--- src/rtl/bht_upd_sched.sv ---
// bht_upd_sched: the update scheduler for the branch history table.
// Two branch-resolve requesters share the table's single update port. Resolved
// branches go through a round-robin arbiter into a small in-order queue. The
// queue drains one update per cycle onto the table's update port. The block also
// reports pending-update hazards to the predict stage and supports pipeline flush.
//
// Ports:
//   CLK, RST                       clock (rising edge), async active-high reset
//   REQn_VALID/PC/TAKE, REQn_READY resolve requesters 0 and 1 (valid/ready)
//   HOLD                           pause draining; the queue keeps accepting
//   FLUSH                          discard all queued updates (synchronous)
//   BHT_PC/TAKE/WE                 head-of-queue update driven to the BHT
//   LOOKUP_PC, LOOKUP_HIT          hazard probe for the predict stage
//   COUNT                          number of occupied queue entries
module bht_upd_sched #(
    parameter int addr_width  = 32,
    parameter int num_entries = 4,
    parameter int queue_depth = 4
) (
    input  logic                          CLK,
    input  logic                          RST,
    input  logic                          REQ0_VALID,
    input  logic [addr_width-1:0]         REQ0_PC,
    input  logic                          REQ0_TAKE,
    output logic                          REQ0_READY,
    input  logic                          REQ1_VALID,
    input  logic [addr_width-1:0]         REQ1_PC,
    input  logic                          REQ1_TAKE,
    output logic                          REQ1_READY,
    input  logic                          HOLD,
    input  logic                          FLUSH,
    output logic [addr_width-1:0]         BHT_PC,
    output logic                          BHT_TAKE,
    output logic                          BHT_WE,
    input  logic [addr_width-1:0]         LOOKUP_PC,
    output logic                          LOOKUP_HIT,
    output logic [$clog2(queue_depth):0]  COUNT
);

    localparam int PW = $clog2(queue_depth);
    localparam int CW = PW + 1;
    localparam int IW = $clog2(num_entries);
    localparam logic [CW-1:0] DEPTH_C = CW'(queue_depth);

    logic [addr_width-1:0] r_pc   [queue_depth];
    logic                  r_take [queue_depth];
    logic [PW-1:0]         r_head;
    logic [PW-1:0]         r_tail;
    logic [CW-1:0]         r_count;
    logic                  r_rr;

    logic                  w_gnt0;
    logic                  w_gnt1;
    logic                  w_space;
    logic                  w_enq0;
    logic                  w_enq1;
    logic                  w_enq;
    logic [addr_width-1:0] w_enq_pc;
    logic                  w_enq_take;
    logic                  w_nonempty;
    logic                  w_hit;
    logic [PW-1:0]         w_off;

    // Round-robin grant: a lone requester always wins, and a tie goes to r_rr.
    always_comb begin
        w_gnt0 = REQ0_VALID & (~REQ1_VALID | ~r_rr);
        w_gnt1 = REQ1_VALID & (~REQ0_VALID |  r_rr);
    end

    // The space check uses the registered occupancy only. A pop in the same
    // cycle does not count toward free space, so READY never depends on HOLD.
    assign w_space    = (r_count < DEPTH_C);
    assign REQ0_READY = w_gnt0 & w_space & ~FLUSH & ~RST;
    assign REQ1_READY = w_gnt1 & w_space & ~FLUSH & ~RST;

    assign w_enq0     = REQ0_VALID & REQ0_READY;
    assign w_enq1     = REQ1_VALID & REQ1_READY;
    assign w_enq      = w_enq0 | w_enq1;
    assign w_enq_pc   = w_enq1 ? REQ1_PC   : REQ0_PC;
    assign w_enq_take = w_enq1 ? REQ1_TAKE : REQ0_TAKE;

    assign w_nonempty = (r_count != '0);
    assign BHT_WE     = w_nonempty & ~HOLD & ~FLUSH;
    assign BHT_PC     = w_nonempty ? r_pc[r_head]   : '0;
    assign BHT_TAKE   = w_nonempty ? r_take[r_head] : 1'b0;
    assign COUNT      = r_count;

    // A slot is occupied when its distance from the head is below the count.
    // The entry being written this cycle is not in storage yet, so the hazard
    // probe does not see it.
    always_comb begin
        w_hit = 1'b0;
        w_off = '0;
        for (int i = 0; i < queue_depth; i++) begin
            w_off = PW'(i) - r_head;
            if (({1'b0, w_off} < r_count) &&
                (r_pc[i][IW-1:0] == LOOKUP_PC[IW-1:0]))
                w_hit = 1'b1;
        end
    end
    assign LOOKUP_HIT = w_hit & ~FLUSH;

    always_ff @(posedge CLK or posedge RST) begin
        if (RST) begin
            for (int i = 0; i < queue_depth; i++) begin
                r_pc[i]   <= '0;
                r_take[i] <= 1'b0;
            end
            r_head  <= '0;
            r_tail  <= '0;
            r_count <= '0;
            r_rr    <= 1'b0;
        end else if (FLUSH) begin
            r_head  <= '0;
            r_tail  <= '0;
            r_count <= '0;
            r_rr    <= 1'b0;
        end else begin
            if (w_enq) begin
                r_pc[r_tail]   <= w_enq_pc;
                r_take[r_tail] <= w_enq_take;
                r_tail         <= r_tail + PW'(1);
                // Point at the requester that did not just transfer.
                r_rr           <= w_enq0;
            end
            if (BHT_WE)
                r_head <= r_head + PW'(1);
            case ({w_enq, BHT_WE})
                2'b10:   r_count <= r_count + CW'(1);
                2'b01:   r_count <= r_count - CW'(1);
                default: r_count <= r_count;
            endcase
        end
    end

endmodule

--- config.mk ---
export PLATFORM = ihp-sg13g2
export DESIGN_NAME = bht_upd_sched
export DESIGN_NICKNAME = d
export VERILOG_FILES = /design/src/rtl/bht_upd_sched.sv
export SDC_FILE = /design/constraint.sdc
export NUM_CORES = 1
export LEC_CHECK = 0
export BUFFER_PORTS_ARGS = -buffer_cell sg13g2_buf_1
export CAP_MARGIN = 10
export CORE_MARGIN = 25
export CORE_UTILIZATION = 60
export CTS_CLUSTER_SIZE = 6
export DETAILED_ROUTE_END_ITERATION = 10
export PLACE_DENSITY_LB_ADDON = 0.05
export SLEW_MARGIN = 20
export SYNTH_ARGS = -nofsm -noshare
export SYNTH_HDL_FRONTEND = slang
export SYNTH_SLANG_ARGS = --single-unit
--- constraint.sdc ---
create_clock -name CLK -period 7.84 [get_ports CLK]
set_input_delay 0.392 -clock CLK [delete_from_list [all_inputs] [get_ports CLK]]
set_output_delay 0.392 -clock CLK [all_outputs]
set_load 0.01 [all_outputs]
==> results of run 1 <==
-- logic make-up (layout without fill, tap and decap cells) --
family / after synthesis / after routing
xor gates and xnor gates: 12 / 12
and+or+nand+nor: 237 / 237
DFF: 140 / 140
AOI/OAI and AO/OA: 187 / 187
muxes: 33 / 33
buffers and inverters: 64 / 273
-- Yosys cell counts --
cell type  count
dfrbpq_1     140
nor2_1       113
a21oi_1      112
o21ai_1       41
nand2_1       36
nor2b_1       35
and2_1        34
mux4_1        33
a21oi_2       29
buf_2         20
buf_4         14
buf_8         12
buf_1          9
inv_1          7
xor2_1         7
nand2b_1       5
xnor2_1        5
nor3_1         4
a221oi_1       3
nand3_1        3
nor3_2         3
and3_1         2
a21o_1         1
a22oi_1        1
buf_16         1
inv_4          1
nor2b_2        1
nor4_1         1
-- layout make-up --
type                       count  area [um^2]  share of cell area [%]
inverter                       8         49.0                   0.323
clock inverter                12         65.3                   0.430
clock buffer                  49         1500                    9.91
multi-input combinational    469         5220                    34.4
sequential                   140         6860                    45.2
timing repair buffer         204         1480                    9.75
-- state kept, by name, indices dropped and copies added, names as in the netlist --
name and count:
r_pc 128, r_take 4, COUNT 3, r_head 2, r_tail 2, r_rr 1
-- worst register-to-register path: stages, from the launching register on --
cell and delay [ps]:
dfrbpq_1 240, nor3_2 150, nand3_1 280, buf_1 200, buf_1 210, buf_1 190
buf_1 180, and2_1 120, a21oi_2 120, a21oi_1 100
-- power by group --
| group | switching, mW | internal, mW |
|---|---|---|
| clock | 0.268 | 0.609 |
| combinational | 0.203 | 0.199 |
| sequential | 0.0570 | 1.15 |
| total | 0.527 | 1.96 |
-- worst max-delay path by stage --
| stage | from | endpoint | slack [ps] | cells after the start |
|---|---|---|---|---|
| final | r_head[0] | BHT_PC[15] | 5580 | 6 |
| after detailed placement | FLUSH | r_pc[28] | 5570 | 9 |
| after floorplan | RST | COUNT[0] | 4850 | 1 |
| after global routing | r_head[0] | BHT_PC[15] | 5430 | 6 |
| after global placement | FLUSH | r_pc[28] | 5630 | 9 |
| after CTS | r_head[0] | BHT_PC[15] | 5530 | 6 |
-- metal layers --
layer	wire (um)	share of wire [%]	vias up	track usage (%)
Metal1	-	-	2869	-
Metal2	14200	55	2689	23.2
Metal3	11200	43	94	13.5
Metal4	450	1.7	6	0.0683
Metal5	14	0.054	-	0
-- stage by stage --
| stage | power, mW | worst slack (ps) | hold slack (ps) |
|---|---|---|---|
| 6_report | 2.49 | 5580 | 272 |
| 5_1_grt | 2.58 | 5430 | 262 |
| 4_1_cts | 2.50 | 5530 | 252 |
| 3_5_place_dp | 1.62 | 5570 | 276 |
| 3_3_place_gp | 1.60 | 5630 | 271 |
| 2_1_floorplan | 1.49 | 4850 | 262 |
==> impl_metrics.json, run 1 <==
{
  "outcome": "complete, but fails checks",
  "violations": "fanout limit",
  "place.gp.congestion": 0.533,
  "fin_nets": 976,
  "finalMaxSlewViolations": 0,
  "hold_violations": 0,
  "worstSkewPairLatency_ps": 370,
  "synthSimpleGateAreaFrac_pct": 14.8,
  "worstHoldStart": "REQ1_PC[18]",
  "placed_cells": 821,
  "hold_end": "r_pc[82]",
  "path_cells": "buf_1 -> buf_1 -> buf_1 -> mux4_1 -> nor2b_1 -> buf_1",
  "filler_cell_count": 937,
  "synth_mux_area_share_pct": 9.74,
  "postRouteAntennaNets": 0,
  "postCtsResizedCells": 0,
  "grt_pass1_vias": 5807,
  "end_kind": "primary output",
  "diodes": 0,
  "root_buffer": "buf_8",
  "taps": 0,
  "worst_slew_pin_slew_ps": 437,
  "whs_path_depth": 3,
  "cts_tree": "built",
  "syn_nets": 777,
  "fin_tns_setup_ps": 0,
  "syn_avg_cell_area_um2": 19.2,
  "die_area_um2": 38700,
  "vias": 5658,
  "layout_commonest_cell": "buf_1",
  "synth_comb_area_leader": "simple AND/OR/NAND/NOR gates",
  "numCtsBuffers": 49,
  "required_ps": 7450,
  "antenna_found_initial": 0,
  "cap_violations": 0,
  "gr-usage-all-layers_pct": 8.92,
  "vias_per_cell": 6.41,
  "rows": 38,
  "io_buffers": 113,
  "clockBufferDepth": 3,
  "synth_compound_area_share_pct": 14.5,
  "reg2reg_depth": 9,
  "critical_path.top_delay_family": "buffers and inverters",
  "cpMaxStageDelayCell": "mux4_1",
  "rr_endpoint": "r_pc[104]",
  "synthTopCellsByArea": "dfrbpq_1, mux4_1, a21oi_1, nor2_1, a21oi_2",
  "cp-start-kind": "flop",
  "dp_hpwl_um": 19400,
  "cts.sinks": 140,
  "fin_util_pct": 72.4,
  "clkSlewWorstSetupHoldPaths_ps": 30,
  "totalWireLength_um": 25900,
  "slowest_delay_ps": 300,
  "peakVddDrop_v": 0.00145,
  "grt_setup_unrepaired": "no",
  "grt_max_degree": 17,
  "pin_count": 144,
  "r2r_slack_ps": 5930,
  "layout-drive-gt1-share_pct": 9.41,
  "max_slew_margin_pct": 82.6,
  "yosysTopAreaCell": "dfrbpq_1",
  "synth_area_um2": 12900,
  "syn2layout_area_growth_pct": 17.6,
  "fp.dieW_um": 197,
  "firstDrtPassIters": 4,
  "layout_common_cells": "buf_1, dfrbpq_1, nor2_1",
  "synth_seq_cells": 140,
  "cp_max_fo": 6,
  "overflow": 0,
  "seq_area_frac_synth_pct": 53.1,
  "finalSetupViolations": 0,
  "start_util_pct": 61.6,
  "drv_fanout": 1,
  "r2r_start": "COUNT[2]",
  "fin_crit_sh_pct": 28.8,
  "path_common_cell": "buf_1",
  "synth_cells": 673,
  "grt_pass1_wl_um": 40100,
  "placed_area_um2": 13600,
  "critical_path_buf_inv_count": 4,
  "hold_buffers": 0,
  "finClkSkew_ps": 9.34,
  "finalCriticalPeriod_ps": 2260,
  "synth_top_cell_area_share_pct": 53.1,
  "synth-xor-area-share_pct": 1.35,
  "holdCritPathClass": "in2reg",
  "drc_errors": 0,
  "die_h_um": 197,
  "postCtsSetupBuffers": 0,
  "arrival_ps": 1870,
  "final_cells": 882,
  "wl_per_cell_um": 29.4,
  "worstSetupPathType": "reg2out",
  "ys_warn_count": 1,
  "design_area_um2": 15200,
  "design.core.area_um2": 21000,
  "cts_max_level": 5,
  "fmax_ghz": 0.443,
  "synthDistinctLibCells": 28,
  "powerDensity_nw_per_um2": 164,
  "drt_iter0_markers": 343,
  "leakagePower_nw": 471
}
Note: power is estimated with default switching activity, not from simulation.
==> run 2, diff against run 1 <==
Settings changed: ABC_AREA set to 1, CORE_UTILIZATION 60 to 56.
Clock period 7.84 ns to 2.1 ns, I/O delays scaled along.
==> impl_metrics.json, run 2 <==
{
  "outcome": "complete, but fails checks",
  "violations": "fanout limit",
  "r2r_start": "COUNT[2]",
  "hold_violations": 0,
  "taps": 0,
  "postCtsResizedCells": 0,
  "largest_register": "r_pc",
  "cp_max_fo": 7,
  "synth_seq_cells": 140,
  "path_cells": "buf_1 -> nand2_1 -> inv_1 -> buf_1 -> buf_1 -> a22oi_1 -> a21oi_1 -> buf_1",
  "holdCritPathClass": "in2async",
  "cts_max_level": 5,
  "slowest_delay_ps": 210,
  "start_util_pct": 57.4,
  "powerDensity_nw_per_um2": 642,
  "gr-usage-all-layers_pct": 8.76,
  "wl_per_cell_um": 23.3,
  "place.gp.congestion": 0.521,
  "die_h_um": 204,
  "peakVddDrop_v": 0.0104,
  "grt_pass1_wl_um": 42600,
  "finalMaxSlewViolations": 0,
  "cts.sinks": 140,
  "synthDistinctLibCells": 20,
  "fin_util_pct": 68.2,
  "antenna_found_initial": 0,
  "drc_errors": 0,
  "synth_cells": 933,
  "layout_commonest_cell": "buf_1",
  "totalWireLength_um": 26900,
  "die_area_um2": 41600,
  "r2r_slack_ps": 410,
  "p_total_mw": 10.1,
  "grt_pass1_vias": 6596,
  "leakagePower_nw": 563,
  "fin_nets": 1248,
  "diodes": 0,
  "worstSetupPathType": "reg2out",
  "design.core.area_um2": 23200,
  "syn2layout_area_growth_pct": 18.9,
  "synth_area_um2": 13300,
  "required_ps": 2000,
  "yosysTopAreaCell": "dfrbpq_1",
  "yosys-top-cells-count": "o21ai_1, nand2_1, inv_1",
  "layout_common_cells": "buf_1, o21ai_1, inv_1",
  "clockBufferDepth": 3,
  "synth_top_cell_area_share_pct": 51.7,
  "critical_path.top_delay_family": "buffers and inverters",
  "drt_iter0_markers": 350,
  "layout-drive-gt1-share_pct": 6.50,
  "clkSlewWorstSetupHoldPaths_ps": 30,
  "rr_endpoint": "r_pc[37]",
  "cts_tree": "built",
  "fin_crit_sh_pct": 85.1,
  "rows": 40,
  "yosysMostFrequentCell": "o21ai_1",
  "crit_start": "r_head[0]",
  "syn_nets": 1037,
  "io_buffers": 113,
  "firstDrtPassIters": 4,
  "grt_setup_unrepaired": "no",
  "max_slew_margin_pct": 76.8,
  "fin_tns_setup_ps": 0,
  "critical_path_buf_inv_count": 5,
  "finalCriticalPeriod_ps": 1790,
  "drv_fanout": 1,
  "worstSkewPairLatency_ps": 370,
  "largest_register_ffs": 128,
  "grt_max_degree": 17,
  "arrival_ps": 1680,
  "vias": 6392,
  "reg2reg_depth": 10,
  "finClkSkew_ps": 7.53,
  "finalSetupViolations": 0,
  "dp_hpwl_um": 20400,
  "root_buffer": "buf_8",
  "syn_avg_cell_area_um2": 14.2,
  "cap_violations": 0,
  "fmax_ghz": 0.560,
  "end_kind": "primary output",
  "worst_slew_pin_slew_ps": 582,
  "cpMaxStageDelayCell": "dfrbpq_1",
  "ys_warn_count": 1,
  "seq_area_frac_synth_pct": 51.7,
  "path_common_cell": "buf_1",
  "postRouteAntennaNets": 0,
  "numCtsBuffers": 49,
  "vias_per_cell": 5.54,
  "pin_count": 144,
  "cp-start-kind": "flop",
  "overflow": 0,
  "synthFlopType": "dfrbpq_1",
  "synthTopCellsByArea": "dfrbpq_1, o21ai_1, nand2_1, inv_1, a21oi_1",
  "fp.dieW_um": 204
}
==> run 2: changes by cell type in the layout (fill, tap and decap cells not counted), sizes merged, moves of 34 or more <==
cell,change
nor2,-90
a21oi,-71
o21ai,+161
nand2,+160
inv,+175
and2,-34
==> run 2: power by group <==
part           switching, mW  internal [mW]
Clock                  0.976           2.27
Combinational           1.23          0.758
Sequential             0.275           4.62
==> run 2: metal layers <==
metal   wire length (um)  vias up  share of wire (%)  GRT usage [%]
Metal3             12000       84                 45           14.2
Metal1                 -     3499                  -              -
Metal5                 0        -                  0              0
Metal2             14500     2809                 54           21.6
Metal4               406        0                1.5              0
==> run 2: kinds of logic (layout without fill, tap and decap cells) <==
logic type	after synthesis	in the layout	share of synthesized area (%)
flops	140	140	51.7
buf+inv	245	466	12.9
simple gates	235	235	13.3
compound gates	305	305	21.3
xor+xnor	8	8	0.875
==> run 2: worst max-delay path by stage <==
stage	endpoint	slack (ps)	depth (start not counted)
after floorplan	COUNT[0]	570	1
after global placement	r_pc[101]	450	10
after detailed placement	r_pc[37]	390	11
after CTS	BHT_PC[14]	260	8
after global routing	BHT_PC[11]	100	8
final	BHT_PC[3]	310	8
==> run 2: repair_timing <==
| item | 4_1_cts | 5_1_grt |
|---|---|---|
| hold buffers | 1 | 0 |
| setup endpoints to repair | 0 | 0 |
| endpoints found under the hold margin | 1 | 0 |
| setup buffers | 0 | 0 |
==> run 2: cell type report <==
type | count | area [um^2]
repair buffers | 222 | 1650
fillers | 1120 | 7360
clock inverters | 12 | 65.3
clock buffers | 49 | 1500
flip-flops and latches | 140 | 6860
inverters | 183 | 998
multi-input cells | 548 | 4710
==> run 2: worst register-to-register path, stage by stage, from the launching register on <==
cell      delay, ps
dfrbpq_1        260
nor2_2           70
nand3_1          70
buf_1           260
buf_1           210
buf_1           170
buf_1           170
nand2_1          70
o21ai_1         120
nand2_1         100
o21ai_1          50
==> run 2: stage by stage <==
stage / hold slack (ps) / cells / worst slack (ps) / instance area (um^2)
after detailed placement: 290 / 1092 / 392 / 14200
after floorplan: 164 / 933 / 566 / 13300
after CTS: 5.74 / 1154 / 256 / 15800
after global placement: 287 / 1092 / 449 / 14200
after global routing: 16.2 / 1154 / 102 / 15800
final: 30.0 / 1154 / 313 / 15800
==> run 3, diff against run 2 <==
Clock period 2.1 ns to 1.8 ns, I/O delays scaled along.
==> impl_metrics.json, run 3 (synthesized netlist as in run 2, its figures left out) <==
{
  "dp_hpwl_um": 20300,
  "leakagePower_nw": 550,
  "clockBufferDepth": 3,
  "wl_metal4_um": 487,
  "wl_per_cell_um": 23.0,
  "fmax_ghz": 0.619,
  "place.gp.congestion": 0.523,
  "diodes": 0,
  "die_h_um": 204,
  "worstSetupPathType": "reg2out",
  "finalMaxSlewViolations": 0,
  "die_area_um2": 41600,
  "io_buffers": 113,
  "numCtsBuffers": 49,
  "fin_tns_setup_ps": 0,
  "drv_fanout": 1,
  "taps": 0,
  "violations": "fanout limit",
  "max_slew_margin_pct": 87.8,
  "grt_pass1_wl_um": 42400,
  "worstSkewPairLatency_ps": 370,
  "cp-start-kind": "flop",
  "layout-drive-gt1-share_pct": 6.54,
  "cp_max_fo": 8,
  "rows": 40,
  "drt_iter0_markers": 355,
  "reg2reg_depth": 9,
  "grt_pass1_vias": 6601,
  "outcome": "complete, but fails checks",
  "antenna_found_initial": 0,
  "totalWireLength_um": 26800,
  "overflow": 0,
  "required_ps": 1710,
  "largest_register": "r_pc",
  "fp.dieW_um": 204,
  "worst_slew_pin_slew_ps": 306,
  "arrival_ps": 1520,
  "cts_max_level": 5,
  "vias_per_cell": 5.64,
  "wl_metal2_um": 14200,
  "fin_nets": 1256,
  "peakVddDrop_v": 0.0141,
  "start_util_pct": 57.4,
  "fin_util_pct": 68.5,
  "cap_violations": 0,
  "finClkSkew_ps": 11.5,
  "grt_setup_unrepaired": "no",
  "holdCritPathClass": "in2async",
  "largest_register_ffs": 128,
  "wl_metal3_um": 12000,
  "layout_commonest_cell": "buf_1",
  "pin_count": 144,
  "drc_errors": 0,
  "grt_max_degree": 17,
  "finalCriticalPeriod_ps": 1610,
  "gr-usage-all-layers_pct": 8.69,
  "clkSlewWorstSetupHoldPaths_ps": 30,
  "root_buffer": "buf_8",
  "powerDensity_nw_per_um2": 747,
  "finalSetupViolations": 0,
  "final_cells": 1162,
  "firstDrtPassIters": 5,
  "layout_common_cells": "buf_1, o21ai_1, nand2_1",
  "cts_tree": "built",
  "hold_violations": 0,
  "fin_crit_sh_pct": 89.7,
  "design.core.area_um2": 23200,
  "postRouteAntennaNets": 0,
  "vias": 6558,
  "syn2layout_area_growth_pct": 19.4,
  "cts.sinks": 140,
  "end_kind": "primary output",
  "placed_cells": 1100
}
## run 3: metal layers
layer   track usage (%)  up-vias  share of wire (%)
Metal1                -     3518                  -
Metal2             21.2     2938                 53
Metal3             14.3      102                 45
Metal4           0.0105        0                1.8
Metal5                0        -                  0
## run 3: repair_timing
action,4_1_cts,5_1_grt
resized for setup,1,6
endpoints found under the setup margin,4,24
setup buffers,0,0
hold endpoints to repair,1,0
hold buffers,1,0
gates cloned,0,0
## run 3: worst max-delay path, cell delays in order, from the launching register on
cell and delay [ps]:
dfrbpq_1 260, buf_2 170, buf_1 150, buf_1 200, a21oi_1 120, o21ai_1 50, a21oi_1 90, buf_1 100
## run 3: area by class of cell
| type | instances | area, um^2 |
|---|---|---|
| fill | 1178 | 7290 |
| sequential | 140 | 6860 |
| multi-input combinational | 548 | 4720 |
| timing repair buffer | 230 | 1710 |
| clock buffer | 49 | 1500 |
| inverter | 183 | 1010 |
| clock inverter | 12 | 65.3 |
## run 3: path summary, 6_finish.rpt
check,start,endpoint,slack [ps]
max,r_head[0],BHT_PC[4],190
min,RST,r_rr,50
max reg2reg,COUNT[2],r_pc[127],240
min reg2reg,r_pc[54],r_pc[54],290
max in group asynchronous,RST,r_pc[30],1150
min in group CLK,REQ0_PC[12],r_pc[44],50
## run 3: power by group
part | internal [mW] | switching, mW
sequential | 5.39 | 0.325
combinational | 0.892 | 1.44
clock | 2.65 | 1.14
total | 8.94 | 2.91
## run 3: per-stage QoR
stage	hold slack [ps]	setup WS, ps	power (mW)	cell area, um^2
6_report	45.1	185	11.8	15900
5_1_grt	40.1	21.1	12.4	15900
4_1_cts	23.4	53.1	11.9	15800
3_5_place_dp	291	238	8.09	14300
3_3_place_gp	287	267	8.04	14300
2_1_floorplan	149	281	7.21	13300
